This run uses the ASAP7 PDK with modified .lib files. The gates' delay, capacitance and power values were changed, so the results differ from those of the original ASAP7. The other PDK files (.lef, .gds, wire RC) are unchanged.

===== src/rtl/store_buffer_if.sv =====
// Store buffer bus: store request path, load probe path, memory write port
// and occupancy status, grouped so the pipeline side and the buffer share one bundle.
interface store_buffer_if #(
  parameter int DEPTH = 4,
  parameter int AW    = 32,
  parameter int DW    = 32
);
  localparam int CW = $clog2(DEPTH) + 1;

  logic          st_valid_i;
  logic [AW-1:0] st_addr_i;
  logic [DW-1:0] st_data_i;
  logic          st_ready_o;

  logic          ld_valid_i;
  logic [AW-1:0] ld_addr_i;
  logic          ld_hit_o;
  logic [DW-1:0] ld_data_o;
  logic          ld_stall_o;

  logic          mem_wr_o;
  logic [AW-1:0] mem_adr_o;
  logic [DW-1:0] mem_data_o;

  logic [CW-1:0] count_o;
  logic          empty_o;

  modport master (
    output st_valid_i, st_addr_i, st_data_i, ld_valid_i, ld_addr_i,
    input  st_ready_o, ld_hit_o, ld_data_o, ld_stall_o,
    input  mem_wr_o, mem_adr_o, mem_data_o, count_o, empty_o
  );

  modport slave (
    input  st_valid_i, st_addr_i, st_data_i, ld_valid_i, ld_addr_i,
    output st_ready_o, ld_hit_o, ld_data_o, ld_stall_o,
    output mem_wr_o, mem_adr_o, mem_data_o, count_o, empty_o
  );
endinterface


===== src/rtl/store_buffer.sv =====
// In-order store buffer between the MEM-stage store path and the single-ported
// data memory. Stores retire into a circular FIFO and drain one per load-free
// cycle; loads are checked against pending entries.
// Optional macro STORE_BUFFER_FWD_EN: forward the youngest matching store to a
// load in the same cycle. Without it a matching load stalls while the buffer
// drains until the match clears.
module store_buffer #(
  parameter int DEPTH = 4,
  parameter int AW    = 32,
  parameter int DW    = 32
) (
  input logic          clk_i,
  input logic          rst_i,
  store_buffer_if.slave bus
);
  localparam int PW = $clog2(DEPTH);
  localparam int CW = PW + 1;

  logic [AW-1:0] addr_q [DEPTH];
  logic [DW-1:0] data_q [DEPTH];
  logic [PW-1:0] wr_ptr;
  logic [PW-1:0] rd_ptr;
  logic [CW-1:0] count;

  logic          empty;
  logic          full;
  logic          push;
  logic          pop;
  logic          match_any;
  logic [DW-1:0] match_data;

  assign empty = (count == '0);
  assign full  = (count == CW'(DEPTH));
  assign push  = bus.st_valid_i & ~full;
  assign pop   = bus.mem_wr_o;

  // Walk entries oldest to youngest so the last match seen is the youngest;
  // an entry being pushed this cycle is not yet counted.
  always_comb begin
    logic [PW-1:0] idx;
    match_any  = 1'b0;
    match_data = '0;
    idx        = '0;
    for (int k = 0; k < DEPTH; k++) begin
      idx = rd_ptr + PW'(k);
      if ((CW'(k) < count) && (addr_q[idx][AW-1:2] == bus.ld_addr_i[AW-1:2])) begin
        match_any  = 1'b1;
        match_data = data_q[idx];
      end
    end
  end

  // Load response and memory-port arbitration; loads always own the port
  // unless they are being held for a pending store.
  always_comb begin
`ifdef STORE_BUFFER_FWD_EN
    bus.ld_hit_o   = bus.ld_valid_i & match_any;
    bus.ld_data_o  = (bus.ld_valid_i & match_any) ? match_data : '0;
    bus.ld_stall_o = 1'b0;
    bus.mem_wr_o   = ~empty & ~bus.ld_valid_i;
`else
    bus.ld_hit_o   = 1'b0;
    bus.ld_data_o  = '0;
    bus.ld_stall_o = bus.ld_valid_i & match_any;
    bus.mem_wr_o   = ~empty & (~bus.ld_valid_i | bus.ld_stall_o);
`endif
  end

  assign bus.st_ready_o = ~full;
  assign bus.mem_adr_o  = empty ? '0 : addr_q[rd_ptr];
  assign bus.mem_data_o = empty ? '0 : data_q[rd_ptr];
  assign bus.count_o    = count;
  assign bus.empty_o    = empty;

  // Pointer and occupancy bookkeeping; reset discards everything pending.
  always_ff @(posedge clk_i or negedge rst_i) begin
    if (!rst_i) begin
      wr_ptr <= '0;
      rd_ptr <= '0;
      count  <= '0;
    end else begin
      if (push) wr_ptr <= wr_ptr + 1'b1;
      if (pop)  rd_ptr <= rd_ptr + 1'b1;
      case ({push, pop})
        2'b10:   count <= count + 1'b1;
        2'b01:   count <= count - 1'b1;
        default: count <= count;
      endcase
    end
  end

  // Entry storage carries no reset; validity comes from count alone.
  always_ff @(posedge clk_i) begin
    if (push) begin
      addr_q[wr_ptr] <= bus.st_addr_i;
      data_q[wr_ptr] <= bus.st_data_i;
    end
  end
endmodule


===== src/flat_wrapper.sv =====
// flat-port wrapper written by rule: the top's interface ports become plain ports
module store_buffer_flat 
#(
  parameter int DEPTH = 4,
  parameter int AW    = 32,
  parameter int DW    = 32
)
  (clk_i, rst_i, bus_st_valid_i, bus_st_addr_i, bus_st_data_i, bus_ld_valid_i, bus_ld_addr_i, bus_st_ready_o, bus_ld_hit_o, bus_ld_data_o, bus_ld_stall_o, bus_mem_wr_o, bus_mem_adr_o, bus_mem_data_o, bus_count_o, bus_empty_o);
  store_buffer_if #(.DEPTH(DEPTH), .AW(AW), .DW(DW)) bus_i ();
  input logic clk_i;
  input logic rst_i;
  input wire logic [$bits(bus_i.st_valid_i)-1:0] bus_st_valid_i;
  input wire logic [$bits(bus_i.st_addr_i)-1:0] bus_st_addr_i;
  input wire logic [$bits(bus_i.st_data_i)-1:0] bus_st_data_i;
  input wire logic [$bits(bus_i.ld_valid_i)-1:0] bus_ld_valid_i;
  input wire logic [$bits(bus_i.ld_addr_i)-1:0] bus_ld_addr_i;
  output wire logic [$bits(bus_i.st_ready_o)-1:0] bus_st_ready_o;
  output wire logic [$bits(bus_i.ld_hit_o)-1:0] bus_ld_hit_o;
  output wire logic [$bits(bus_i.ld_data_o)-1:0] bus_ld_data_o;
  output wire logic [$bits(bus_i.ld_stall_o)-1:0] bus_ld_stall_o;
  output wire logic [$bits(bus_i.mem_wr_o)-1:0] bus_mem_wr_o;
  output wire logic [$bits(bus_i.mem_adr_o)-1:0] bus_mem_adr_o;
  output wire logic [$bits(bus_i.mem_data_o)-1:0] bus_mem_data_o;
  output wire logic [$bits(bus_i.count_o)-1:0] bus_count_o;
  output wire logic [$bits(bus_i.empty_o)-1:0] bus_empty_o;
  assign bus_i.st_valid_i = bus_st_valid_i;
  assign bus_i.st_addr_i = bus_st_addr_i;
  assign bus_i.st_data_i = bus_st_data_i;
  assign bus_i.ld_valid_i = bus_ld_valid_i;
  assign bus_i.ld_addr_i = bus_ld_addr_i;
  assign bus_st_ready_o = bus_i.st_ready_o;
  assign bus_ld_hit_o = bus_i.ld_hit_o;
  assign bus_ld_data_o = bus_i.ld_data_o;
  assign bus_ld_stall_o = bus_i.ld_stall_o;
  assign bus_mem_wr_o = bus_i.mem_wr_o;
  assign bus_mem_adr_o = bus_i.mem_adr_o;
  assign bus_mem_data_o = bus_i.mem_data_o;
  assign bus_count_o = bus_i.count_o;
  assign bus_empty_o = bus_i.empty_o;
  store_buffer #(.DEPTH(DEPTH), .AW(AW), .DW(DW)) u_core (.clk_i(clk_i), .rst_i(rst_i), .bus(bus_i));
endmodule

===== config.mk =====
export PLATFORM = asap7
export DESIGN_NAME = store_buffer_flat
export DESIGN_NICKNAME = d
export VERILOG_FILES = /design/src/rtl/store_buffer_if.sv /design/src/rtl/store_buffer.sv /design/src/flat_wrapper.sv
export SDC_FILE = /design/constraint.sdc
export NUM_CORES = 1
export LEC_CHECK = 0
export ABC_CLOCK_PERIOD_IN_PS = 1440
export BC_NLDM_LIB_FILES = /design/modified/asap7sc7p5t_AO_RVT_FF_nldm_211120.lib /design/modified/asap7sc7p5t_INVBUF_RVT_FF_nldm_220122.lib /design/modified/asap7sc7p5t_OA_RVT_FF_nldm_211120.lib /design/modified/asap7sc7p5t_SIMPLE_RVT_FF_nldm_211120.lib /design/modified/asap7sc7p5t_SEQ_RVT_FF_nldm_220123.lib
export BUFFER_PORTS_ARGS = -buffer_cell BUFx4_ASAP7_75t_R
export CORE_MARGIN = 1
export CORE_UTILIZATION = 59
export CORNER = BC
export DETAILED_ROUTE_END_ITERATION = 10
export PLACE_DENSITY_LB_ADDON = 0.25
export SYNTH_ARGS = -nofsm -noshare
export SYNTH_HDL_FRONTEND = slang
export SYNTH_SLANG_ARGS = --single-unit

===== constraint.sdc =====
# times in ps, capacitances in fF
create_clock -name clk_i -period 1440 [get_ports clk_i]
set_input_delay 432 -clock clk_i [delete_from_list [all_inputs] [get_ports clk_i]]
set_output_delay 432 -clock clk_i [all_outputs]
set_load 1 [all_outputs]

===== asap7_excerpts/config.mk =====
# Excerpt of asap7/config.mk
# A value set with ?= is a default, which the design's own settings replace.
export DONT_USE_CELLS          = *x1p*_ASAP7* *xp*_ASAP7*
export DONT_USE_CELLS          += SDF* ICG*
export IO_PLACER_H             ?= M4
export IO_PLACER_V             ?= M5
export PLACE_DENSITY ?= 0.60
export MIN_ROUTING_LAYER       ?= M2
export MIN_CLK_ROUTING_LAYER   ?= M4
export MAX_ROUTING_LAYER       ?= M7

===== asap7_excerpts/tech.lef =====
# Excerpt of asap7/lef/asap7_tech_1x_201209.lef
LAYER M1
  TYPE ROUTING ;
  DIRECTION VERTICAL ;
  PITCH 0.036 ;
  WIDTH 0.018 ;
END M1
LAYER M2
  TYPE ROUTING ;
  DIRECTION HORIZONTAL ;
  WIDTH 0.018 ;
  PITCH 0.045 0.036 ;
END M2
LAYER M3
  TYPE ROUTING ;
  DIRECTION VERTICAL ;
  PITCH 0.036 ;
  WIDTH 0.018 ;
END M3
LAYER M4
  TYPE ROUTING ;
  DIRECTION HORIZONTAL ;
  PITCH 0.048 ;
  WIDTH 0.024 ;
END M4
LAYER M5
  TYPE ROUTING ;
  DIRECTION VERTICAL ;
  PITCH 0.048 ;
  WIDTH 0.024 ;
END M5
LAYER M6
  TYPE ROUTING ;
  DIRECTION HORIZONTAL ;
  PITCH 0.064 ;
  WIDTH 0.032 ;
END M6
LAYER M7
  TYPE ROUTING ;
  DIRECTION VERTICAL ;
  PITCH 0.064 ;
  WIDTH 0.032 ;
  TYPE ROUTING ;
  DIRECTION VERTICAL ;
END M7
# Excerpt of asap7/lef/asap7sc7p5t_28_R_1x_220121a.lef
SITE asap7sc7p5t
  CLASS CORE ;
  SIZE 0.054 BY 0.270 ;
END asap7sc7p5t

===== asap7_excerpts/setRC.tcl =====
# Excerpt of asap7/setRC.tcl
# kohm/um and fF/um, for estimates until the routed wires are extracted.
set_layer_rc -layer M2 -resistance 4.62311E-02 -capacitance 1.84542E-01
set_layer_rc -layer M3 -resistance 3.63251E-02 -capacitance 1.53955E-01
set_layer_rc -layer M4 -resistance 2.03083E-02 -capacitance 1.89434E-01
set_layer_rc -layer M5 -resistance 1.93005E-02 -capacitance 1.71593E-01
set_layer_rc -layer M6 -resistance 1.18619E-02 -capacitance 1.76146E-01
set_layer_rc -layer M7 -resistance 1.25311E-02 -capacitance 1.47030E-01
set_wire_rc -signal -resistance 3.23151E-02 -capacitance 1.73323E-01
set_wire_rc -clock -resistance 5.13971E-02 -capacitance 1.44549E-01

===== asap7_excerpts/modified/cells.lib =====
/* Modified .lib (not the original ASAP7 values) */
/* An excerpt, not the whole library; the values are the modified ones that the flow read. It holds,
   for a selection of cell families, the type with the most instances after synthesis of the first
   run. Some cells of the worst setup path after synthesis of the first run are included. Delay
   tables are given for some arcs of that path, cut to the rows and columns near its slews and
   loads. Where several tables fit an arc's edges, the slowest sets its delay; tables that set no
   delay on this path are left out. Further tables are examples, with their first few index points
   only. All files have the units and conditions of the first. Everything else is left out. */
/* /design/modified/asap7sc7p5t_AO_RVT_FF_nldm_211120.lib (modified) */
library (asap7sc7p5t_AO_RVT_FF_nldm_211120) {
  delay_model : table_lookup;
  capacitive_load_unit (1,ff);
  leakage_power_unit : "1pW";
  time_unit : "1ps";
  voltage_unit : "1V";
  nom_voltage : 0.77;
  lu_table_template (delay_template_7x7_x1) {
    variable_1 : input_net_transition;
    variable_2 : total_output_net_capacitance;
  }
  power_lut_template (power_template_7x7_x1) {
    variable_1 : input_transition_time;
    variable_2 : total_output_net_capacitance;
  }
  cell (AO21x1_ASAP7_75t_R) {
    area : 0.08748;
    leakage_power () {
      value : 70.533;
    }
    pin (Y) {
      direction : output;
      function : "(A1 * A2) + (B)";
      internal_power () {
        related_pin : "B";
        when : "(!A1 * !A2)";
        rise_power (power_template_7x7_x1) {
          index_1 ("5, 10, 20");
          index_2 ("0.72, 1.44, 2.88");
          values ( \
            "0.123317, 0.129119, 0.13415", \
            "0.117396, 0.12217, 0.127377", \
            "0.113929, 0.118256, 0.123756" \
          );
        }
      }
    }
    pin (A1) {
      direction : input;
      capacitance : 0.539407;
      rise_capacitance : 0.539407;
      fall_capacitance : 0.532089;
    }
    pin (A2) {
      direction : input;
      capacitance : 0.551731;
      rise_capacitance : 0.551731;
      fall_capacitance : 0.551581;
    }
    pin (B) {
      direction : input;
      capacitance : 0.551983;
      rise_capacitance : 0.545332;
      fall_capacitance : 0.551983;
    }
  }
  cell (AO33x2_ASAP7_75t_R) {
    area : 0.1458;
    pin (Y) {
      direction : output;
      function : "(A1 * A2 * A3) + (B1 * B2 * B3)";
      timing () {
        related_pin : "B1";
        timing_sense : positive_unate;
        timing_type : combinational;
        when : "(A1 * A2 * !A3 * B2 * B3)";
        cell_rise (delay_template_7x7_x1) {
          index_1 ("10, 20");
          index_2 ("1.44, 2.88");
          values ( \
            "19.4347, 22.1908", \
            "21.8943, 24.6431" \
          );
        }
      }
    }
    pin (A1) {
      direction : input;
      capacitance : 0.474891;
      rise_capacitance : 0.470634;
      fall_capacitance : 0.474891;
    }
    pin (A2) {
      direction : input;
      capacitance : 0.418879;
      rise_capacitance : 0.418879;
      fall_capacitance : 0.41654;
    }
    pin (A3) {
      direction : input;
      capacitance : 0.447952;
      rise_capacitance : 0.447952;
      fall_capacitance : 0.444948;
    }
    pin (B1) {
      direction : input;
      capacitance : 0.504044;
      rise_capacitance : 0.503688;
      fall_capacitance : 0.504044;
    }
    pin (B2) {
      direction : input;
      capacitance : 0.45335;
      rise_capacitance : 0.45335;
      fall_capacitance : 0.447391;
    }
    pin (B3) {
      direction : input;
      capacitance : 0.471952;
      rise_capacitance : 0.471952;
      fall_capacitance : 0.465255;
    }
  }
}
/* /design/modified/asap7sc7p5t_INVBUF_RVT_FF_nldm_220122.lib (modified) */
library (asap7sc7p5t_INVBUF_RVT_FF_nldm_211120) {
  lu_table_template (delay_template_7x7_x1) {
    variable_1 : input_net_transition;
    variable_2 : total_output_net_capacitance;
  }
  cell (BUFx2_ASAP7_75t_R) {
    area : 0.0729;
    leakage_power () {
      value : 99.1556;
    }
    pin (Y) {
      direction : output;
      function : "A";
      timing () {
        related_pin : "A";
        timing_sense : positive_unate;
        timing_type : combinational;
        cell_rise (delay_template_7x7_x1) {
          index_1 ("5, 10");
          index_2 ("2.88, 5.76, 11.52");
          values ( \
            "14.8429, 18.862, 26.4668", \
            "16.3483, 20.3698, 27.9732" \
          );
        }
      }
    }
    pin (A) {
      direction : input;
      capacitance : 0.530879;
      rise_capacitance : 0.530879;
      fall_capacitance : 0.53057;
    }
  }
  cell (INVx1_ASAP7_75t_R) {
    area : 0.04374;
    leakage_power () {
      value : 45.3365;
    }
    pin (Y) {
      direction : output;
      function : "!A";
      timing () {
        related_pin : "A";
        timing_sense : negative_unate;
        timing_type : combinational;
        cell_rise (delay_template_7x7_x1) {
          index_1 ("10, 20, 40, 80");
          index_2 ("0.72, 1.44");
          values ( \
            "6.21629, 8.24607", \
            "8.16516, 10.8613", \
            "10.8876, 14.463", \
            "14.6338, 19.5428" \
          );
        }
      }
    }
    pin (A) {
      direction : input;
      capacitance : 0.512787;
      rise_capacitance : 0.512759;
      fall_capacitance : 0.512787;
    }
  }
}
/* /design/modified/asap7sc7p5t_OA_RVT_FF_nldm_211120.lib (modified) */
library (asap7sc7p5t_OA_RVT_FF_nldm_211120) {
  lu_table_template (delay_template_7x7_x1) {
    variable_1 : input_net_transition;
    variable_2 : total_output_net_capacitance;
  }
  cell (OA211x2_ASAP7_75t_R) {
    area : 0.11664;
    leakage_power () {
      value : 92.2908;
    }
    pin (Y) {
      direction : output;
      function : "(A1 * B * C) + (A2 * B * C)";
    }
    pin (A1) {
      direction : input;
      capacitance : 0.465403;
      rise_capacitance : 0.46151;
      fall_capacitance : 0.465403;
    }
    pin (A2) {
      direction : input;
      capacitance : 0.49056;
      rise_capacitance : 0.490258;
      fall_capacitance : 0.49056;
    }
    pin (B) {
      direction : input;
      capacitance : 0.375835;
      rise_capacitance : 0.375835;
      fall_capacitance : 0.37005;
    }
    pin (C) {
      direction : input;
      capacitance : 0.384644;
      rise_capacitance : 0.384644;
      fall_capacitance : 0.377662;
    }
  }
  cell (OA22x2_ASAP7_75t_R) {
    area : 0.1458;
    pin (Y) {
      direction : output;
      function : "(A1 * B1) + (A1 * B2) + (A2 * B1) + (A2 * B2)";
      timing () {
        related_pin : "A1";
        timing_sense : positive_unate;
        timing_type : combinational;
        when : "(!A2 * B1 * !B2)";
        cell_rise (delay_template_7x7_x1) {
          index_1 ("10, 20, 40, 80");
          index_2 ("1.44, 2.88, 5.76");
          values ( \
            "22.99, 26.2396, 31.8032", \
            "26.8703, 30.0797, 35.6283", \
            "32.451, 35.7391, 41.3431", \
            "39.8271, 43.2015, 48.8464" \
          );
        }
      }
    }
    pin (A1) {
      direction : input;
      capacitance : 0.5253;
      rise_capacitance : 0.518725;
      fall_capacitance : 0.5253;
    }
    pin (A2) {
      direction : input;
      capacitance : 0.558648;
      rise_capacitance : 0.558388;
      fall_capacitance : 0.558648;
    }
    pin (B1) {
      direction : input;
      capacitance : 0.484355;
      rise_capacitance : 0.484355;
      fall_capacitance : 0.484058;
    }
    pin (B2) {
      direction : input;
      capacitance : 0.531657;
      rise_capacitance : 0.531657;
      fall_capacitance : 0.525994;
    }
  }
}
/* /design/modified/asap7sc7p5t_SIMPLE_RVT_FF_nldm_211120.lib (modified) */
library (asap7sc7p5t_SIMPLE_RVT_FF_nldm_250407) {
  lu_table_template (delay_template_7x7) {
    variable_1 : input_net_transition;
    variable_2 : total_output_net_capacitance;
  }
  power_lut_template (power_template_7x7) {
    variable_1 : input_transition_time;
    variable_2 : total_output_net_capacitance;
  }
  cell (AND2x2_ASAP7_75t_R) {
    area : 0.08748;
    cell_leakage_power : 65.8004;
    leakage_power () {
      value : 65.8004;
    }
    pin (Y) {
      direction : output;
      function : "(A * B)";
    }
    pin (A) {
      direction : input;
      capacitance : 0.599459;
      rise_capacitance : 0.599459;
      fall_capacitance : 0.58749;
    }
    pin (B) {
      direction : input;
      capacitance : 0.611632;
      rise_capacitance : 0.610707;
      fall_capacitance : 0.611632;
    }
  }
  cell (AND5x1_ASAP7_75t_R) {
    area : 0.11664;
    pin (Y) {
      direction : output;
      function : "(A * B * C * D * E)";
      timing () {
        related_pin : "E";
        timing_sense : positive_unate;
        timing_type : combinational;
        cell_rise (delay_template_7x7) {
          index_1 ("10, 20");
          index_2 ("5.76, 11.52");
          values ( \
            "68.0407, 92.7036", \
            "69.6094, 94.2712" \
          );
        }
      }
    }
    pin (A) {
      direction : input;
      capacitance : 0.599728;
      rise_capacitance : 0.597749;
      fall_capacitance : 0.599728;
    }
    pin (B) {
      direction : input;
      capacitance : 0.552301;
      rise_capacitance : 0.552301;
      fall_capacitance : 0.541562;
    }
    pin (C) {
      direction : input;
      capacitance : 0.550804;
      rise_capacitance : 0.550804;
      fall_capacitance : 0.539108;
    }
    pin (D) {
      direction : input;
      capacitance : 0.550462;
      rise_capacitance : 0.550462;
      fall_capacitance : 0.538125;
    }
    pin (E) {
      direction : input;
      capacitance : 0.594029;
      rise_capacitance : 0.594029;
      fall_capacitance : 0.580771;
    }
  }
  cell (NAND2x1_ASAP7_75t_R) {
    area : 0.08748;
    cell_leakage_power : 100.041;
    leakage_power () {
      value : 100.041;
    }
    pin (Y) {
      direction : output;
      function : "(!A) + (!B)";
      timing () {
        related_pin : "B";
        timing_sense : negative_unate;
        timing_type : combinational;
        cell_rise (delay_template_7x7) {
          index_1 ("5, 10, 20, 40");
          index_2 ("1.44, 2.88, 5.76, 11.52");
          values ( \
            "9.97451, 14.7326, 23.9551, 42.168", \
            "11.8997, 16.6682, 25.9554, 44.2265", \
            "15.408, 20.7178, 30.0221, 48.3594", \
            "20.388, 27.3587, 38.2638, 56.7035" \
          );
        }
      }
    }
    pin (A) {
      direction : input;
      capacitance : 1.21925;
      rise_capacitance : 1.21925;
      fall_capacitance : 1.1812;
    }
    pin (B) {
      direction : input;
      capacitance : 1.22102;
      rise_capacitance : 1.2192;
      fall_capacitance : 1.22102;
    }
  }
  cell (NOR2x1_ASAP7_75t_R) {
    area : 0.08748;
    cell_leakage_power : 54.13;
    leakage_power () {
      value : 54.13;
    }
    pin (Y) {
      direction : output;
      function : "(!A * !B)";
      timing () {
        related_pin : "A";
        timing_sense : negative_unate;
        timing_type : combinational;
        cell_rise (delay_template_7x7) {
          index_1 ("5, 10");
          index_2 ("0.72, 1.44");
          values ( \
            "8.3746, 10.7062", \
            "9.87886, 12.2849" \
          );
        }
      }
      internal_power () {
        related_pin : "B";
        rise_power (power_template_7x7) {
          index_1 ("5, 10");
          index_2 ("0.72, 1.44");
          values ( \
            "0.676021, 0.691644", \
            "0.658651, 0.671608" \
          );
        }
      }
    }
    pin (A) {
      direction : input;
      capacitance : 1.11123;
      rise_capacitance : 1.07381;
      fall_capacitance : 1.11123;
    }
    pin (B) {
      direction : input;
      capacitance : 1.12627;
      rise_capacitance : 1.12627;
      fall_capacitance : 1.12427;
    }
  }
  cell (OR2x2_ASAP7_75t_R) {
    area : 0.08748;
    cell_leakage_power : 115.343;
    leakage_power () {
      value : 115.343;
    }
    pin (Y) {
      direction : output;
      function : "(A) + (B)";
    }
    pin (A) {
      direction : input;
      capacitance : 0.528189;
      rise_capacitance : 0.51659;
      fall_capacitance : 0.528189;
    }
    pin (B) {
      direction : input;
      capacitance : 0.526279;
      rise_capacitance : 0.526279;
      fall_capacitance : 0.525753;
    }
  }
  cell (OR3x2_ASAP7_75t_R) {
    area : 0.10206;
    pin (Y) {
      direction : output;
      function : "(A) + (B) + (C)";
      timing () {
        related_pin : "C";
        timing_sense : positive_unate;
        timing_type : combinational;
        cell_rise (delay_template_7x7) {
          index_1 ("10, 20, 40");
          index_2 ("2.88, 5.76");
          values ( \
            "18.7571, 23.4312", \
            "21.9132, 26.5813", \
            "26.2372, 30.9505" \
          );
        }
      }
    }
    pin (A) {
      direction : input;
      capacitance : 0.602205;
      rise_capacitance : 0.602205;
      fall_capacitance : 0.601253;
    }
    pin (B) {
      direction : input;
      capacitance : 0.564083;
      rise_capacitance : 0.553189;
      fall_capacitance : 0.564083;
    }
    pin (C) {
      direction : input;
      capacitance : 0.591935;
      rise_capacitance : 0.579939;
      fall_capacitance : 0.591935;
    }
  }
  cell (TIEHIx1_ASAP7_75t_R) {
    area : 0.04374;
    cell_leakage_power : 0.89944;
    leakage_power () {
      value : 0.89944;
    }
    pin (H) {
      direction : output;
      function : "1";
    }
  }
  cell (XNOR2x2_ASAP7_75t_R) {
    area : 0.16038;
    cell_leakage_power : 211.48;
    leakage_power () {
      value : 211.48;
    }
    pin (Y) {
      direction : output;
      function : "(A * B) + (!A * !B)";
      timing () {
        related_pin : "A";
        timing_sense : non_unate;
        timing_type : combinational;
        cell_rise (delay_template_7x7) {
          index_1 ("5, 10");
          index_2 ("1.44, 2.88");
          values ( \
            "25.9191, 28.7534", \
            "27.3634, 30.2044" \
          );
        }
      }
    }
    pin (A) {
      direction : input;
      capacitance : 0.887437;
      rise_capacitance : 0.882181;
      fall_capacitance : 0.887437;
    }
    pin (B) {
      direction : input;
      capacitance : 0.831759;
      rise_capacitance : 0.831759;
      fall_capacitance : 0.752938;
    }
  }
}
/* /design/modified/asap7sc7p5t_SEQ_RVT_FF_nldm_220123.lib (modified) */
library (asap7sc7p5t_SEQ_RVT_FF_nldm_220123) {
  lu_table_template (delay_template_7x7) {
    variable_1 : input_net_transition;
    variable_2 : total_output_net_capacitance;
  }
  power_lut_template (passive_power_template_7x1) {
    variable_1 : input_transition_time;
  }
  cell (DFFHQNx1_ASAP7_75t_R) {
    area : 0.2916;
    leakage_power () {
      value : 147.684;
    }
    pin (QN) {
      direction : output;
      function : "IQN";
      timing () {
        related_pin : "CLK";
        timing_sense : non_unate;
        timing_type : rising_edge;
        cell_rise (delay_template_7x7) {
          index_1 ("5, 10, 20");
          index_2 ("0.72, 1.44, 2.88");
          values ( \
            "33.7549, 37.0862, 42.5329", \
            "35.3278, 38.6193, 44.0722", \
            "37.8917, 41.225, 46.6707" \
          );
        }
      }
    }
    pin (CLK) {
      direction : input;
      capacitance : 0.574211;
      rise_capacitance : 0.569194;
      fall_capacitance : 0.574211;
      internal_power () {
        when : "(!D * !QN)";
        fall_power (passive_power_template_7x1) {
          index_1 ("5, 10");
          values ( \
            "0.919722, 0.912298" \
          );
        }
      }
    }
    pin (D) {
      direction : input;
      capacitance : 0.683485;
      rise_capacitance : 0.683485;
      fall_capacitance : 0.681182;
    }
    ff (IQN,IQNN) {
      clocked_on : "CLK";
      next_state : "!D";
    }
  }
}

Results with the modified .lib:
# After elaboration in Yosys (flattened, before gate mapping)
# Memory sizes are Yosys's and may differ from the RTL's.
# Cells that the tools add are included.
[totals]
input_bits = 100
output_inout_bits = 104
n_memories = 2
register_bits = 7
mem_bits_rw = 256
[memory_table]
columns = ["memory", "words", "width", "rd", "rd_clocked_by_memory_dff", "write_ports", "line", "source"]
rows = [
  ["u_core.addr_q", 4, 32, 4, 0, 1, "store_buffer.sv:19", "logic [AW-1:0] addr_q [DEPTH];"],
  ["u_core.data_q", 4, 32, 1, 0, 1, "store_buffer.sv:20", "logic [DW-1:0] data_q [DEPTH];"],
]
[classes]
bitwise_logic = 7
n_addsub = 6
eq_ne = 7
muxes = 9
reduce_logical = 6
n_lt_le_gt_ge = 4
[op_table]
columns = ["op", "count"]
rows = [
  ["$eq 30x30->1", 4],
  ["$mux 32", 2],
  ["$lt 1x3->1 const A", 2],
  ["$lt 2x3->1 const A", 2],
  ["$mux 1", 6],
  ["$pmux 3 s2", 1],
  ["$add 2x1->2 const B", 2],
  ["$add 2x2->2 const B", 2],
  ["$logic_and 1x1->1", 4],
  ["$add 3x1->3 const B", 1],
  ["$and 1x1->1", 3],
  ["$eq 3x3->1 const B", 1],
  ["$logic_not 3->1", 1],
  ["$not 1->1", 3],
  ["$sub 3x1->3 const B", 1],
  ["$eq 2x1->1 const B", 1],
  ["$eq 2x2->1 const B", 1],
  ["$reduce_bool 2->1", 1],
  ["$or 1x1->1", 1],
]

# Logic depth before layout (Yosys ltp)
# Gate-level depths: netlist of the first run.
# An unclocked memory read counts as a cell.
[logic_depth]
depth_word = 12
mapped_depth = 14
depth_no_buf = 10

# Least setup slack after synthesis of the first run
# No wires, ideal clock.
[synth_path]
path_type = "input -> output"
from = "in bus_ld_addr_i[10]"
to = "out bus_mem_wr_o"
t_arrival_ps = 709.5
path_buffers = 1
path_stages = 11
t_required_ps = 1008.0
setup_slack_ps = 298.5
path_cell_list = "BUFx2 > INVx1 > NAND2x1 > OA22x2 > AND5x1 > AND5x1 > AND5x1 > AO33x2 > OR3x2 > NAND2x1 > INVx1"
[synth_between]
elab_chain_cells = 9
word_cells_on_any_way = 15
classes_between = "4 x eq/ne; 4 x mux; 3 x bitwise; 4 x reduce/logical"
[synth_rtl]
columns = ["item", "line", "source"]
rows = [
  ["start, declared", "flat_wrapper.sv:16", "input wire logic [$bits(bus_i.ld_addr_i)-1:0] bus_ld_addr_i;"],
  ["$eq 30x30->1", "store_buffer.sv:46", "if ((CW'(k) < count) && (addr_q[idx][AW-1:2] == bus.ld_addr_i[AW-1:2])) begin"],
  ["$logic_and 1x1->1", "store_buffer.sv:46", ""],
  ["$mux 1 (3 in a row)", "store_buffer.sv:46", ""],
  ["$mux 1 (*)", "store_buffer.sv:46", ""],
  ["$and 1x1->1 (*)", "store_buffer.sv:64", "bus.ld_stall_o = bus.ld_valid_i & match_any;"],
  ["$or 1x1->1 (*)", "store_buffer.sv:65", "bus.mem_wr_o = ~empty & (~bus.ld_valid_i | bus.ld_stall_o);"],
  ["$and 1x1->1 (*)", "store_buffer.sv:65", ""],
  ["end, declared", "flat_wrapper.sv:21", "output wire logic [$bits(bus_i.mem_wr_o)-1:0] bus_mem_wr_o;"],
]
# Every way passes the cells marked *; elsewhere a longest branch is shown, timed or not.

# Worst setup path in the final report of the first run
# Same ends and word-level chain as after synthesis.

# The excerpt's cells in the synthesized netlist of the first run
[synth_cell_usage]
columns = ["cell", "count", "total_area_um2"]
rows = [
  ["AO21x1", 363, 31.755],
  ["NOR2x1", 265, 23.182],
  ["DFFHQNx1", 256, 74.650],
  ["AND2x2", 197, 17.234],
  ["BUFx2", 175, 12.758],
  ["NAND2x1", 158, 13.822],
  ["INVx1", 139, 6.080],
  ["OA211x2", 112, 13.064],
  ["XNOR2x2", 83, 13.312],
  ["OR2x2", 22, 1.925],
  ["AND5x1", 6, 0.700],
  ["OA22x2", 3, 0.437],
  ["AO33x2", 2, 0.292],
  ["OR3x2", 1, 0.102],
  ["TIEHIx1", 1, 0.044],
  ["other types (33)", 408, 50.753],
  ["all cells", 2191, 260.107],
]

# Cell delays on the worst setup path before layout of the first run
# No wires, ideal clock.
[synth_launch]
path_type = "input -> output"
input_arrival_ps = 432.0
[synth_arcs]
columns = ["cell", "pins", "edges", "input_slew_ps", "load_cap_fF", "cell_delay_ps", "t_out_ps"]
rows = [
  ["BUFx2", "A to Y", "rise to rise", 0.0, 5.66, 17.2, 449.2],
  ["INVx1", "A to Y", "rise to fall", 19.3, 2.11, 11.2, 460.4],
  ["NAND2x1", "B to Y", "fall to rise", 13.9, 3.54, 20.4, 480.8],
  ["OA22x2", "A1 to Y", "rise to rise", 33.1, 0.55, 28.5, 509.3],
  ["AND5x1", "B to Y", "rise to rise", 8.5, 0.55, 41.5, 550.8],
  ["AND5x1", "D to Y", "rise to rise", 17.6, 0.59, 47.1, 598.0],
  ["AND5x1", "E to Y", "rise to rise", 18.0, 0.50, 46.8, 644.7],
  ["AO33x2", "B1 to Y", "rise to rise", 17.2, 1.69, 21.7, 666.4],
  ["OR3x2", "C to Y", "rise to rise", 10.7, 3.78, 20.4, 686.9],
  ["NAND2x1", "B to Y", "rise to fall", 16.1, 2.15, 13.2, 700.0],
  ["INVx1", "A to Y", "fall to rise", 21.7, 1.00, 9.5, 709.5],
]
[synth_capture]
t_arrival_ps = 709.5
t_required_ps = 1008.0
setup_slack_ps = 298.5

Results with the modified .lib:
==> results.md, run 1 <==
* Outcome: finished, final reports clean
* Die Width at 23.0 um
* Cts hold-fix bufs at 0
* Leakage at 180 nW
* RSZ-0062 raised after global routing: no
* Max-slew headroom at 3.60%
* Hold Violations, Final at 0
* Placer Congestion at approximately 0.69
* Max Root-Sink Buffers at 3
* Initial Util at 59.7%
* Synth unique cells at 48
* Setup repair bufs after CTS at 0
* Startpoint type of the worst setup path: primary input
* Pins Over Slew Limit at 0
* Critical path peak fanout at 9
* Top cell type's share of synthesized area at ~29%
* # fillers at 2333
* Sequential fraction of the synthesis area at 29.7%
* Largest net degree at the start of global routing at roughly 150
* Synth warn at 1
* CTS Root Cell: BUFx4
* Area of the mapped netlist at 260 um2
* Crit. Startpoint: bus_ld_addr_i[10]
* Synth area leaders: DFFHQNx1 29%, AO21x1 12%, NOR2x1 8.9%
* Row cnt at 77
* # DRC at 0
* Critical path required time at 1008 ps
* DR WL M3 at 3050 um
* Post-route ant nets at 0
* Peak Freq at 0.837 GHz
* Flop and latch count out of synthesis at 263
* CTS tree: done
* Setup TNS at 0 ps
* Minimum clock period at 1195 ps
* Global-route wire length before repair at around 9400 um
* Number of top-level pins at 204
* Vias per std cell at 8.12
* Vias in the first global route at 17400
* Initial DRC count at 469
* Synth async-reset ratio at 2.66%
* Worst hold slack at 41.3 ps
* Total clock sinks at around 260
* Antenna cell count at 0
* Ys flop type: DFFHQNx1
* Routed WL at 6300 um
* H-tree depth at 2
* Post-DP HPWL at 4500 um
* RR Startpoint: u_core.rd_ptr[1]
* Layout area overhead at 7.56%
* Hold path startpoint: u_core.data_q[1][23]
* Actual slew at the worst max-slew pin at roughly 310 ps
* Clk pin slew, worst setup/hold paths at 11 ps
* Die area at approximately 530 um2
* DR vias at 19800
* WL per Instance at around 2.6 um
* Placed insts at 2368
* Post-synth top area cell: DFFHQNx1
* Setup-failing EPs final at 0
* Worst-Skew Late Latency at 72 ps
* Max Cap Viol at 0
* PD cells at 9750 mW/mm2
* CTS resizes at 0
* Worst Setup Path Type: primary input to primary output
* Crit end category: primary output
* Post-Syn Area per Cell at 0.119 um2
* GRT Overall Usage at about 14%
* Total grt overflow at 0
* M4 routed WL at 767 um
* Die Y at about 23 um
* CTS buffer count at 36
* Worst ir drop on vdd at 5.23 mV
* Share of layout cells above drive strength 1 at roughly a third
* Post-route insts no fill at 2433
* Fin crit share at roughly 83%
* Critical Path AT at 763 ps
* M2 Routed Length at between 2000 and 2500 um
* Post-synthesis instance total at about 2200
* Pre-antenna DRT Iters at 4
* Core Region at 436 um2
* Port bufs at 168
* Total Nets Final at ~2400
* Min-Delay Path Class: register to register
* Worst Skew at approximately 5.5 ps
-- cell type report --
| class | count | area (um2) | area share [%] |
|---|---|---|---|
| Inverter | 140 | 6.20 | 2.21 |
| Tie cell | 40 | 1.75 | 0.625 |
| Multi-Input combinational cell | 1591 | 162 | 57.9 |
| Clock inverter | 5 | 0.948 | 0.339 |
| Sequential cell | 263 | 77.3 | 27.6 |
| Clock buffer | 59 | 8.33 | 2.98 |
| Timing Repair Buffer | 181 | 18.9 | 6.74 |
| Tap cell | 154 | 4.49 | 1.61 |
-- metal layers --
layer / GRT usage, % / share of wire, % / up-vias
M6: 0 / 0.048 / 3
M4: 4.30 / 12 / 233
M5: 3.93 / 4.1 / 11
M3: 28.3 / 48 / 1326
M2: 31.2 / 35 / 10700
M1: - / - / 7530
M7: 0 / 0.048 / -
-- cell usage after synthesis (all sizes together) (14+ instances only) --
cell / instances
AND2: 199
AND3: 34
AO21: 363
AO22: 18
AO32: 27
AOI21: 53
BUF: 195
DFFHQN: 256
INV: 140
NAND2: 158
NOR2: 265
OA21: 85
OA211: 112
OAI21: 20
OAI22: 18
OR2: 22
OR3: 14
OR4: 16
OR5: 18
XNOR2: 84
XOR2: 14
-- worst max-delay path, stage by stage --
cell and delay, ps:
BUFx4 19, INVx1 11, NAND2x1 22, OA22x2 39, AND5x1 44, AND5x1 52
AND5x1 50, AO33x2 24, OR3x2 22, NAND2x1 15, INVx1 10, BUFx4 18
-- cell usage in the layout, fill, tap and decap left out, types with 7 or more instances in the layout --
master       synthesis  final
OR4x1               16     16
TIEHIx1              1      7
AOI211x1            12     12
DFFHQNx1           256    256
BUFx4                0    187
NAND2x1            158    156
OAI21x1             20     20
OR2x2               22     22
NOR3x1              11     11
INVx1              139    138
AO32x1              27     27
XOR2x2              14     14
BUFx3                9      7
AO22x1              18     18
AND4x1               8      8
NOR2x1             265    265
OA211x2            112    112
OR5x1               18     18
AND2x2             197    197
XNOR2x2             83     83
OR3x1               13     13
BUFx8                0     31
TIELOx1              1     33
AO21x1             363    363
BUFx6f               6     10
AND3x1              34     30
OA21x2              85     85
DFFASRHQNx1          7      7
AOI21x1             53     53
OAI22x1             18     18
-- power by group --
| group | total, mW | internal [mW] | switching [mW] |
|---|---|---|---|
| sequential | 0.804 | 0.678 | 0.127 |
| clock | 0.229 | 0.119 | 0.110 |
| combinational | 1.70 | 0.927 | 0.768 |
| total | 2.73 | 1.72 | 1.00 |
-- per-stage QoR --
| stage | cell area [um2] | setup slack, ps | utilization, % | power (mW) |
|---|---|---|---|---|
| 3_3_place_gp | 270 | 258 | 62.0 | 2.46 |
| 6_report | 280 | 245 | 64.2 | 2.73 |
| 4_1_cts | 279 | 254 | 64.2 | 2.70 |
| 5_1_grt | 280 | 241 | 64.2 | 2.80 |
| 2_1_floorplan | 262 | 299 | - | 2.19 |
| 3_5_place_dp | 270 | 254 | 62.0 | 2.47 |
-- logic make-up (layout without fill, tap and decap cells) --
logic type	Yosys count	in the layout	share of synthesized area, %
buffers and inverters	335	385	8.20
and+or+nand+nor	756	756	26.3
xor gates and xnor gates	98	98	6.05
other	2	40	0.0336
AOI/OAI and AO/OA	737	737	29.7
DFF	263	263	29.7
-- worst paths after layout --
path	end	slack, ps	cells past startpoint
max	bus_mem_wr_o	245	12
min	u_core.data_q[1][23]	41	2
max reg2reg	u_core.rd_ptr[1]	729	12
min reg2reg	u_core.data_q[1][23]	41	2
max in group asynchronous	u_core.bus.count_o[1]	1069	1
min in group asynchronous	u_core.wr_ptr[1]	357	1
-- state kept, by name, indices dropped and copies added, names as in the netlist --
register	count
u_core.bus.count_o	3
u_core.data_q	128
u_core.addr_q	128
u_core.wr_ptr	2
u_core.rd_ptr	2
No activity file was read; power rests on OpenSTA's default activity.
==> run 2: changes to the inputs <==
--- a/config.mk
+++ b/config.mk
@@ -5,7 +5,7 @@
 export SDC_FILE = /design/constraint.sdc
 export NUM_CORES = 1
 export LEC_CHECK = 0
-export ABC_CLOCK_PERIOD_IN_PS = 1440
+export ABC_CLOCK_PERIOD_IN_PS = 1180
 export BC_NLDM_LIB_FILES = /design/modified/asap7sc7p5t_AO_RVT_FF_nldm_211120.lib /design/modified/asap7sc7p5t_INVBUF_RVT_FF_nldm_220122.lib /design/modified/asap7sc7p5t_OA_RVT_FF_nldm_211120.lib /design/modified/asap7sc7p5t_SIMPLE_RVT_FF_nldm_211120.lib /design/modified/asap7sc7p5t_SEQ_RVT_FF_nldm_220123.lib
 export BUFFER_PORTS_ARGS = -buffer_cell BUFx4_ASAP7_75t_R
 export CORE_MARGIN = 1
==> constraint.sdc (replaced) <==
# times in ps, capacitances in fF
create_clock -name clk_i -period 1180 [get_ports clk_i]
set_input_delay 354 -clock clk_i [delete_from_list [all_inputs] [get_ports clk_i]]
set_output_delay 354 -clock clk_i [all_outputs]
set_load 1 [all_outputs]
Results with the modified .lib:
==> run 2 against run 1 <==
  * The flow now finishes with violations (max-slew violations)
  * Largest power group unchanged
  * Clock-buffer cell count is 1 lower
  * Critical endpoint unchanged
  * Sequential share of layout area about the same
  * Cell area about the same
==> results.md, run 2 (synthesis gave the netlist of run 1 again) <==
* M2 Usage GRT at 30.9% (-0.33 points)
* Post-DP HPWL at 4530 um (+0.54%)
* Setup slack after layout at 143 ps (-101 ps)
* Post-route insts no fill at 2435 (+0.082%)
* Routed WL at 6380 um (+1.4%)
* Largest net degree at the start of global routing at 146 (unchanged)
* Die area at 529 um2 (unchanged)
* Die Width at 23.0 um (unchanged)
* Worst Setup Path Type: primary input to primary output
* # DRC at 0 (unchanged)
* Setup-failing EPs final at 0 (unchanged)
* H-tree depth at 2 (unchanged)
* Dpl ws at 152 ps (-103 ps)
* Switching Share at 36.7% (-0.12 points)
* Share of power burned in registers at 29.3% (-0.2 points)
* Peak Freq at ~0.96 GHz
* Total grt overflow at 0 (unchanged)
* Hold path startpoint: u_core.data_q[1][0]
* Initial Util at 59.7% (unchanged)
* Min-Delay Path Class: register to register
* Port bufs at 168 (unchanged)
* Cts hold-fix bufs at 0 (unchanged)
* Antenna cell count at 0 (unchanged)
* Outcome: finished, violations left
* Number of top-level pins at 204 (unchanged)
* Logic pwr share at 62.0% (about the same)
* Core Region at 436 um2 (unchanged)
* Clock Power Share at 8.6% (+0.2 points)
* Initial DRC count at 461 (-1.7%)
* M4 Use GR at 5.28% (+0.98 points)
* Max Cap Viol at 0 (unchanged)
* Worst-Skew Late Latency at 73 ps (about the same)
* Actual slew at the worst max-slew pin at 382 ps (+73.7 ps)
* Critical path required time at 826 ps (-182 ps)
* M3 Track Usage GR at 29.2% (+0.89 points)
* M2 Routed Length at 2180 um (-1.5%)
* CTS tree: done
* Max-slew headroom at -19.4% (-23 points)
* Fin crit share at 87.9%
* Total Nets Final at 2355 (+0.085%)
* Crit path to: bus_mem_wr_o
* # fillers at 2357 (+1.0%)
* Critical path peak fanout at 9 (unchanged)
* Setup repair bufs after CTS at 0 (unchanged)
* Die Y at 23.0 um (unchanged)
* DR WL M3 at 3130 um (+2.8%)
* Area after DPL at 270 um2 (about the same)
* Share of layout cells above drive strength 1 at 34.5% (+0.057 points)
* Leakage at 180 nW (+0.16%)
* GRT Overall Usage at 14.1% (+0.23 points)
* Internal power at 2.12 mW (+23%)
* Minimum clock period at approximately 1000 ps
* Total chip power at 3.35 mW (+23%)
* GRT busiest layer: M2
* Startpoint type of the worst setup path: primary input
* Pre-antenna DRT Iters at 4 (unchanged)
* Row cnt at 77 (unchanged)
* Crit. Startpoint: bus_ld_addr_i[10]
* Commonest non-fill, non-tap cell in the layout: AO21x1
* NetSw at 1.23 mW (+22%)
* Placer Congestion at 0.674 (-2.1%)
* Setup TNS at 0 ps (unchanged)
* Critical Path AT at 683 ps (-81 ps)
* Worst ir drop on vdd at 4.97 mV (-5.1%)
* CTS resizes at 0 (unchanged)
* Max Root-Sink Buffers at 3 (unchanged)
* Worst Skew at 5.14 ps (-0.340 ps)
* Clk pin slew, worst setup/hold paths at 11 ps (about the same)
* Layout area overhead at 7.65% (about the same)
* WL per Instance at 2.62 um (+1.3%)
* Vias in the first global route at 17800 (+1.9%)
* Worst hold slack at 41.3 ps (-0.0509 ps)
* Vias per std cell at 8.07 (-0.61%)
* CTS buffer count at 36 (unchanged)
* Total clock sinks at 263 (unchanged)
* RSZ-0062 raised after global routing: no
* RR Startpoint: u_core.rd_ptr[1]
* DR vias at 19700 (-0.53%)
* CTS Root Cell: BUFx4
* Reg2reg end: u_core.rd_ptr[1]
* Pins Over Slew Limit at 87 (+87)
* Post-route ant nets at 0 (unchanged)
* M4 routed WL at 835 um (+8.9%)
* Cell area after layout at 280 um2 (about the same)
* Hold Violations, Final at 0 (unchanged)
* PD cells at 12000 mW/mm2 (+23%)
* Final Util at 64.3% (about the same)
* Failing checks: max-slew violations
* R2R depth at 11 (-1)
* Global-route wire length before repair at 9570 um (+1.6%)
* Crit end category: primary output
* R2R Setup Slk at 575 ps (-155 ps)
* Placed insts at 2371 (+0.13%)
* Most frequent cells in the layout: 363 x AO21x1, 265 x NOR2x1, 256 x DFFHQNx1
[run 2: changes by cell type in the layout (fill, tap and decap cells not counted), sizes merged]
cell / previous run / this run
INV: 143 / 144
BUF: 240 / 241
[run 2: layout make-up]
cell class	count	area, um2	share of cell area (%)
clock buffers	58	8.62	3.08
repair buffers	183	18.7	6.70
well taps	154	4.49	1.60
flip-flops and latches	263	77.3	27.6
inverters	140	6.20	2.21
clock inverters	6	1.01	0.359
multi-input cells	1591	162	57.8
tie cells	40	1.75	0.625
[run 2: worst min-delay path by stage]
stage	endpoint	slack (ps)	depth (start not counted)
global route	u_core.data_q[1][27]	42	2
CTS	u_core.data_q[1][0]	41	2
finish	u_core.data_q[1][0]	41	2
detailed placement	u_core.data_q[1][0]	41	2
global placement	u_core.data_q[1][15]	41	2
floorplan	u_core.data_q[1][0]	40	2
[run 2: power groups by stage]
stage | Combinational [mW] | Clock [mW] | Sequential [mW]
2_1_floorplan | 1.69 | 0 | 0.974
3_3_place_gp | 2.01 | 0 | 0.993
3_5_place_dp | 2.02 | 0 | 0.996
4_1_cts | 2.03 | 0.290 | 0.983
5_1_grt | 2.13 | 0.303 | 0.993
6_report | 2.08 | 0.289 | 0.983
[run 2: per-layer routing]
metal  up-vias  part of all wire [%]
M1        7534                     -
M2       10600                    34
M3        1311                    49
M4         203                    13
M5           2                   3.7
M6           0                     0
M7           -                     0
[run 2: critical path: stages]
cell and delay, ps:
BUFx4 19, INVx1 11, NAND2x1 22, OA22x2 39, AND5x1 44, AND5x1 51
AND5x1 49, AO33x2 24, OR3x2 23, NAND2x1 15, INVx1 10, BUFx4 18
==> run 3: changes to the inputs <==
--- a/config.mk
+++ b/config.mk
@@ -7,7 +7,7 @@
 export LEC_CHECK = 0
 export ABC_CLOCK_PERIOD_IN_PS = 1180
 export BC_NLDM_LIB_FILES = /design/modified/asap7sc7p5t_AO_RVT_FF_nldm_211120.lib /design/modified/asap7sc7p5t_INVBUF_RVT_FF_nldm_220122.lib /design/modified/asap7sc7p5t_OA_RVT_FF_nldm_211120.lib /design/modified/asap7sc7p5t_SIMPLE_RVT_FF_nldm_211120.lib /design/modified/asap7sc7p5t_SEQ_RVT_FF_nldm_220123.lib
-export BUFFER_PORTS_ARGS = -buffer_cell BUFx4_ASAP7_75t_R
+export BUFFER_PORTS_ARGS = -buffer_cell BUFx2_ASAP7_75t_R
 export CORE_MARGIN = 1
 export CORE_UTILIZATION = 59
 export CORNER = BC
Results with the modified .lib:
==> run 3 against run 2 <==
  * Register-to-register slack worse by 40 ps
  * Power down 2.0%
  * Cell area down 1.9%
  * Global-route usage down 0.12 points
  * Clock skew up 1.6 ps
  * Die area unchanged
  * Clock power down 2%
  * The run now ends clean
  * Non-clock buffer count unchanged
  * Largest power group unchanged
  * Combinational power down 3%
  * Maximum frequency down 0.49%
  * Via count up 0.23%
==> results.md, run 3 (synthesis gave the netlist of run 1 again) <==
* Total grt overflow at 0 (unchanged)
* Critical Path AT at 688 ps (+5 ps)
* Final Util at 63.1% (-1.2 points)
* GRT Overall Usage at 14.0% (-0.12 points)
* Max Root-Sink Buffers at 3 (unchanged)
* Cts hold-fix bufs at 0 (unchanged)
* Post-route ant nets at 0 (unchanged)
* Global-route wire length before repair at 9480 um (-1.0%)
* Pre-antenna DRT Iters at 4 (unchanged)
* CTS resizes at 0 (unchanged)
* NetSw at 1.23 mW (about the same)
* Layout area overhead at 5.64%
* Switching Share at 37.4% (+0.73 points)
* Placer Congestion at 0.678 (+0.52%)
* Max-slew headroom at 9.92% (+29 points)
* Initial DRC count at 459 (-0.43%)
* Commonest non-fill, non-tap cell in the layout: AO21x1
* Largest net degree at the start of global routing at 129 (-12%)
* Setup-failing EPs final at 0 (unchanged)
* Port bufs at 168 (unchanged)
* Logic pwr share at 61.3% (-0.7 points)
* Startpoint type of the worst setup path: register
* Max Cap Viol at 0 (unchanged)
* M4 Use GR at 4.51% (-0.77 points)
* Critical path peak fanout at 69 (+60)
* Min-Delay Path Class: register to register
* Actual slew at the worst max-slew pin at 288 ps (-94.0 ps)
* Die Width at 23.0 um (unchanged)
* Die Y at 23.0 um (unchanged)
* Die area at 529 um2 (unchanged)
* Internal power at 2.05 mW (-3.2%)
* M2 Usage GRT at 31.3% (+0.41 points)
* Worst-Skew Late Latency at 73 ps (about the same)
* Outcome: finished, final reports clean
* Worst Skew at 6.76 ps (+1.62 ps)
* Delay-heaviest family, CP: buffers and inverters
* Clk pin slew, worst setup/hold paths at 12 ps (about the same)
* # DRC at 0 (unchanged)
* CP max-delay cell: DFFASRHQNx1
* Fin crit share at 88.3% (+0.43 points)
* CTS Root Cell: BUFx4
* Vias per std cell at 8.10 (+0.39%)
* Peak Freq at 0.960 GHz (-0.49%)
* Share of layout cells above drive strength 1 at 34.4% (-0.12 points)
* Worst path max stage delay at 112 ps (+62 ps)
* DR vias at 19700 (+0.23%)
* Initial Util at 59.7% (unchanged)
* Setup repair bufs after CTS at 0 (unchanged)
* Worst ir drop on vdd at 6.91 mV (+39%)
* Hold Violations, Final at 0 (unchanged)
* Antenna cell count at 0 (unchanged)
* Leakage at 174 nW (-3.5%)
* Dpl ws at 154 ps (+2.49 ps)
* Total Nets Final at 2356 (+0.042%)
* Routed WL at 6370 um (-0.17%)
* Most frequent cells in the layout: 363 x AO21x1, 265 x NOR2x1, 256 x DFFHQNx1
* Total clock sinks at 263 (unchanged)
* Vias in the first global route at 17500 (-1.6%)
* Worst path bufs/invs at 4 (unchanged)
* Crit end category: primary output
* GRT busiest layer: M2
* H-tree depth at 2 (unchanged)
* Number of top-level pins at 204 (unchanged)
* Setup slack after layout at 138 ps (-5.11 ps)
* RSZ-0062 raised after global routing: no
* WL per Instance at 2.62 um (about the same)
* Minimum clock period at 1042 ps (+5.11 ps)
* CTS tree: done
* Setup TNS at 0 ps (unchanged)
* Row cnt at 77 (unchanged)
* CTS buffer count at 37 (+2.8%)
* PD cells at 11900 mW/mm2 (-0.17%)
* Share of power burned in registers at 30.0% (+0.7 points)
* Post-DP HPWL at 4530 um (+0.14%)
* M3 Track Usage GR at 28.5% (-0.69 points)
* Critical path required time at 826 ps (about the same)
* CP Cell Sequence: INVx3, BUFx6f, OA211x2, AO21x1, XNOR2x2, AND4x1, AND5x1, AO33x2, OR3x2, NAND2x1, INVx1, BUFx2
* Worst Setup Path Type: register to primary output
* Pins Over Slew Limit at 0 (-100%)
* Core Region at 436 um2 (unchanged)
* Clock Power Share at 8.6% (about the same)
## run 3: cell types whose count changed in the layout (fill, tap and decap cells not counted), moves of 2 or more
cell	before	now
BUFx2	0	168
BUFx8	31	33
BUFx6f	15	10
BUFx4	185	17
## run 3: stage by stage
stage	total power [mW]	hold slack [ps]	cells	instance area (um2)
floorplan	2.67	39.8	2229	262
global placement	2.95	40.6	2371	265
detailed placement	2.97	40.9	2371	265
CTS	3.25	40.5	2431	275
global route	3.37	42.1	2431	275
finish	3.28	40.6	2431	275
## run 3: worst paths after layout
check / from / endpoint / slack (ps) / cells past startpoint
max in group asynchronous: rst_i / u_core.wr_ptr[0] / 887 / 1
setup / recovery: u_core.rd_ptr[1] / bus_mem_wr_o / 138 / 12
min in group asynchronous: rst_i / u_core.rd_ptr[1] / 277 / 1
hold reg to reg: u_core.bus.count_o[1] / u_core.bus.count_o[2] / 41 / 1
hold / removal: u_core.bus.count_o[1] / u_core.bus.count_o[2] / 41 / 1
setup reg to reg: u_core.rd_ptr[1] / u_core.rd_ptr[1] / 534 / 11
## run 3: layout make-up
| cell class | count | area (um2) |
|---|---|---|
| well taps | 154 | 4.49 |
| clock inverters | 4 | 0.846 |
| flip-flops and latches | 263 | 77.3 |
| fillers | 2424 | 161 |
| multi-input cells | 1591 | 162 |
| repair buffers | 183 | 13.9 |
| inverters | 140 | 6.20 |
| clock buffers | 56 | 8.47 |
| tie cells | 40 | 1.75 |
## run 3: layer usage
metal	share of wire (%)	vias to the layer above	wire, um
M6	0	0	0
M7	0	-	0
M4	12	217	796
M3	48	1348	3070
M5	4.0	2	258
M2	35	10600	2250
M1	-	7530	-
## run 3: power groups by stage
stage | sequential, mW | combinational [mW] | clock, mW
3_3_place_gp | 0.996 | 1.95 | 0
4_1_cts | 0.986 | 1.97 | 0.285
5_1_grt | 0.997 | 2.08 | 0.297
3_5_place_dp | 0.999 | 1.97 | 0
2_1_floorplan | 0.974 | 1.69 | 0
6_report | 0.986 | 2.01 | 0.284
## run 3: worst reg2reg max path, stage delays in order (launching register included)
cell	delay, ps
DFFASRHQNx1	112
INVx3	73
BUFx6f	125
OA211x2	93
AO21x1	18
XNOR2x2	29
AND4x1	34
AND5x1	45
AO33x2	24
OR3x2	22
AND3x1	34
XNOR2x1	22
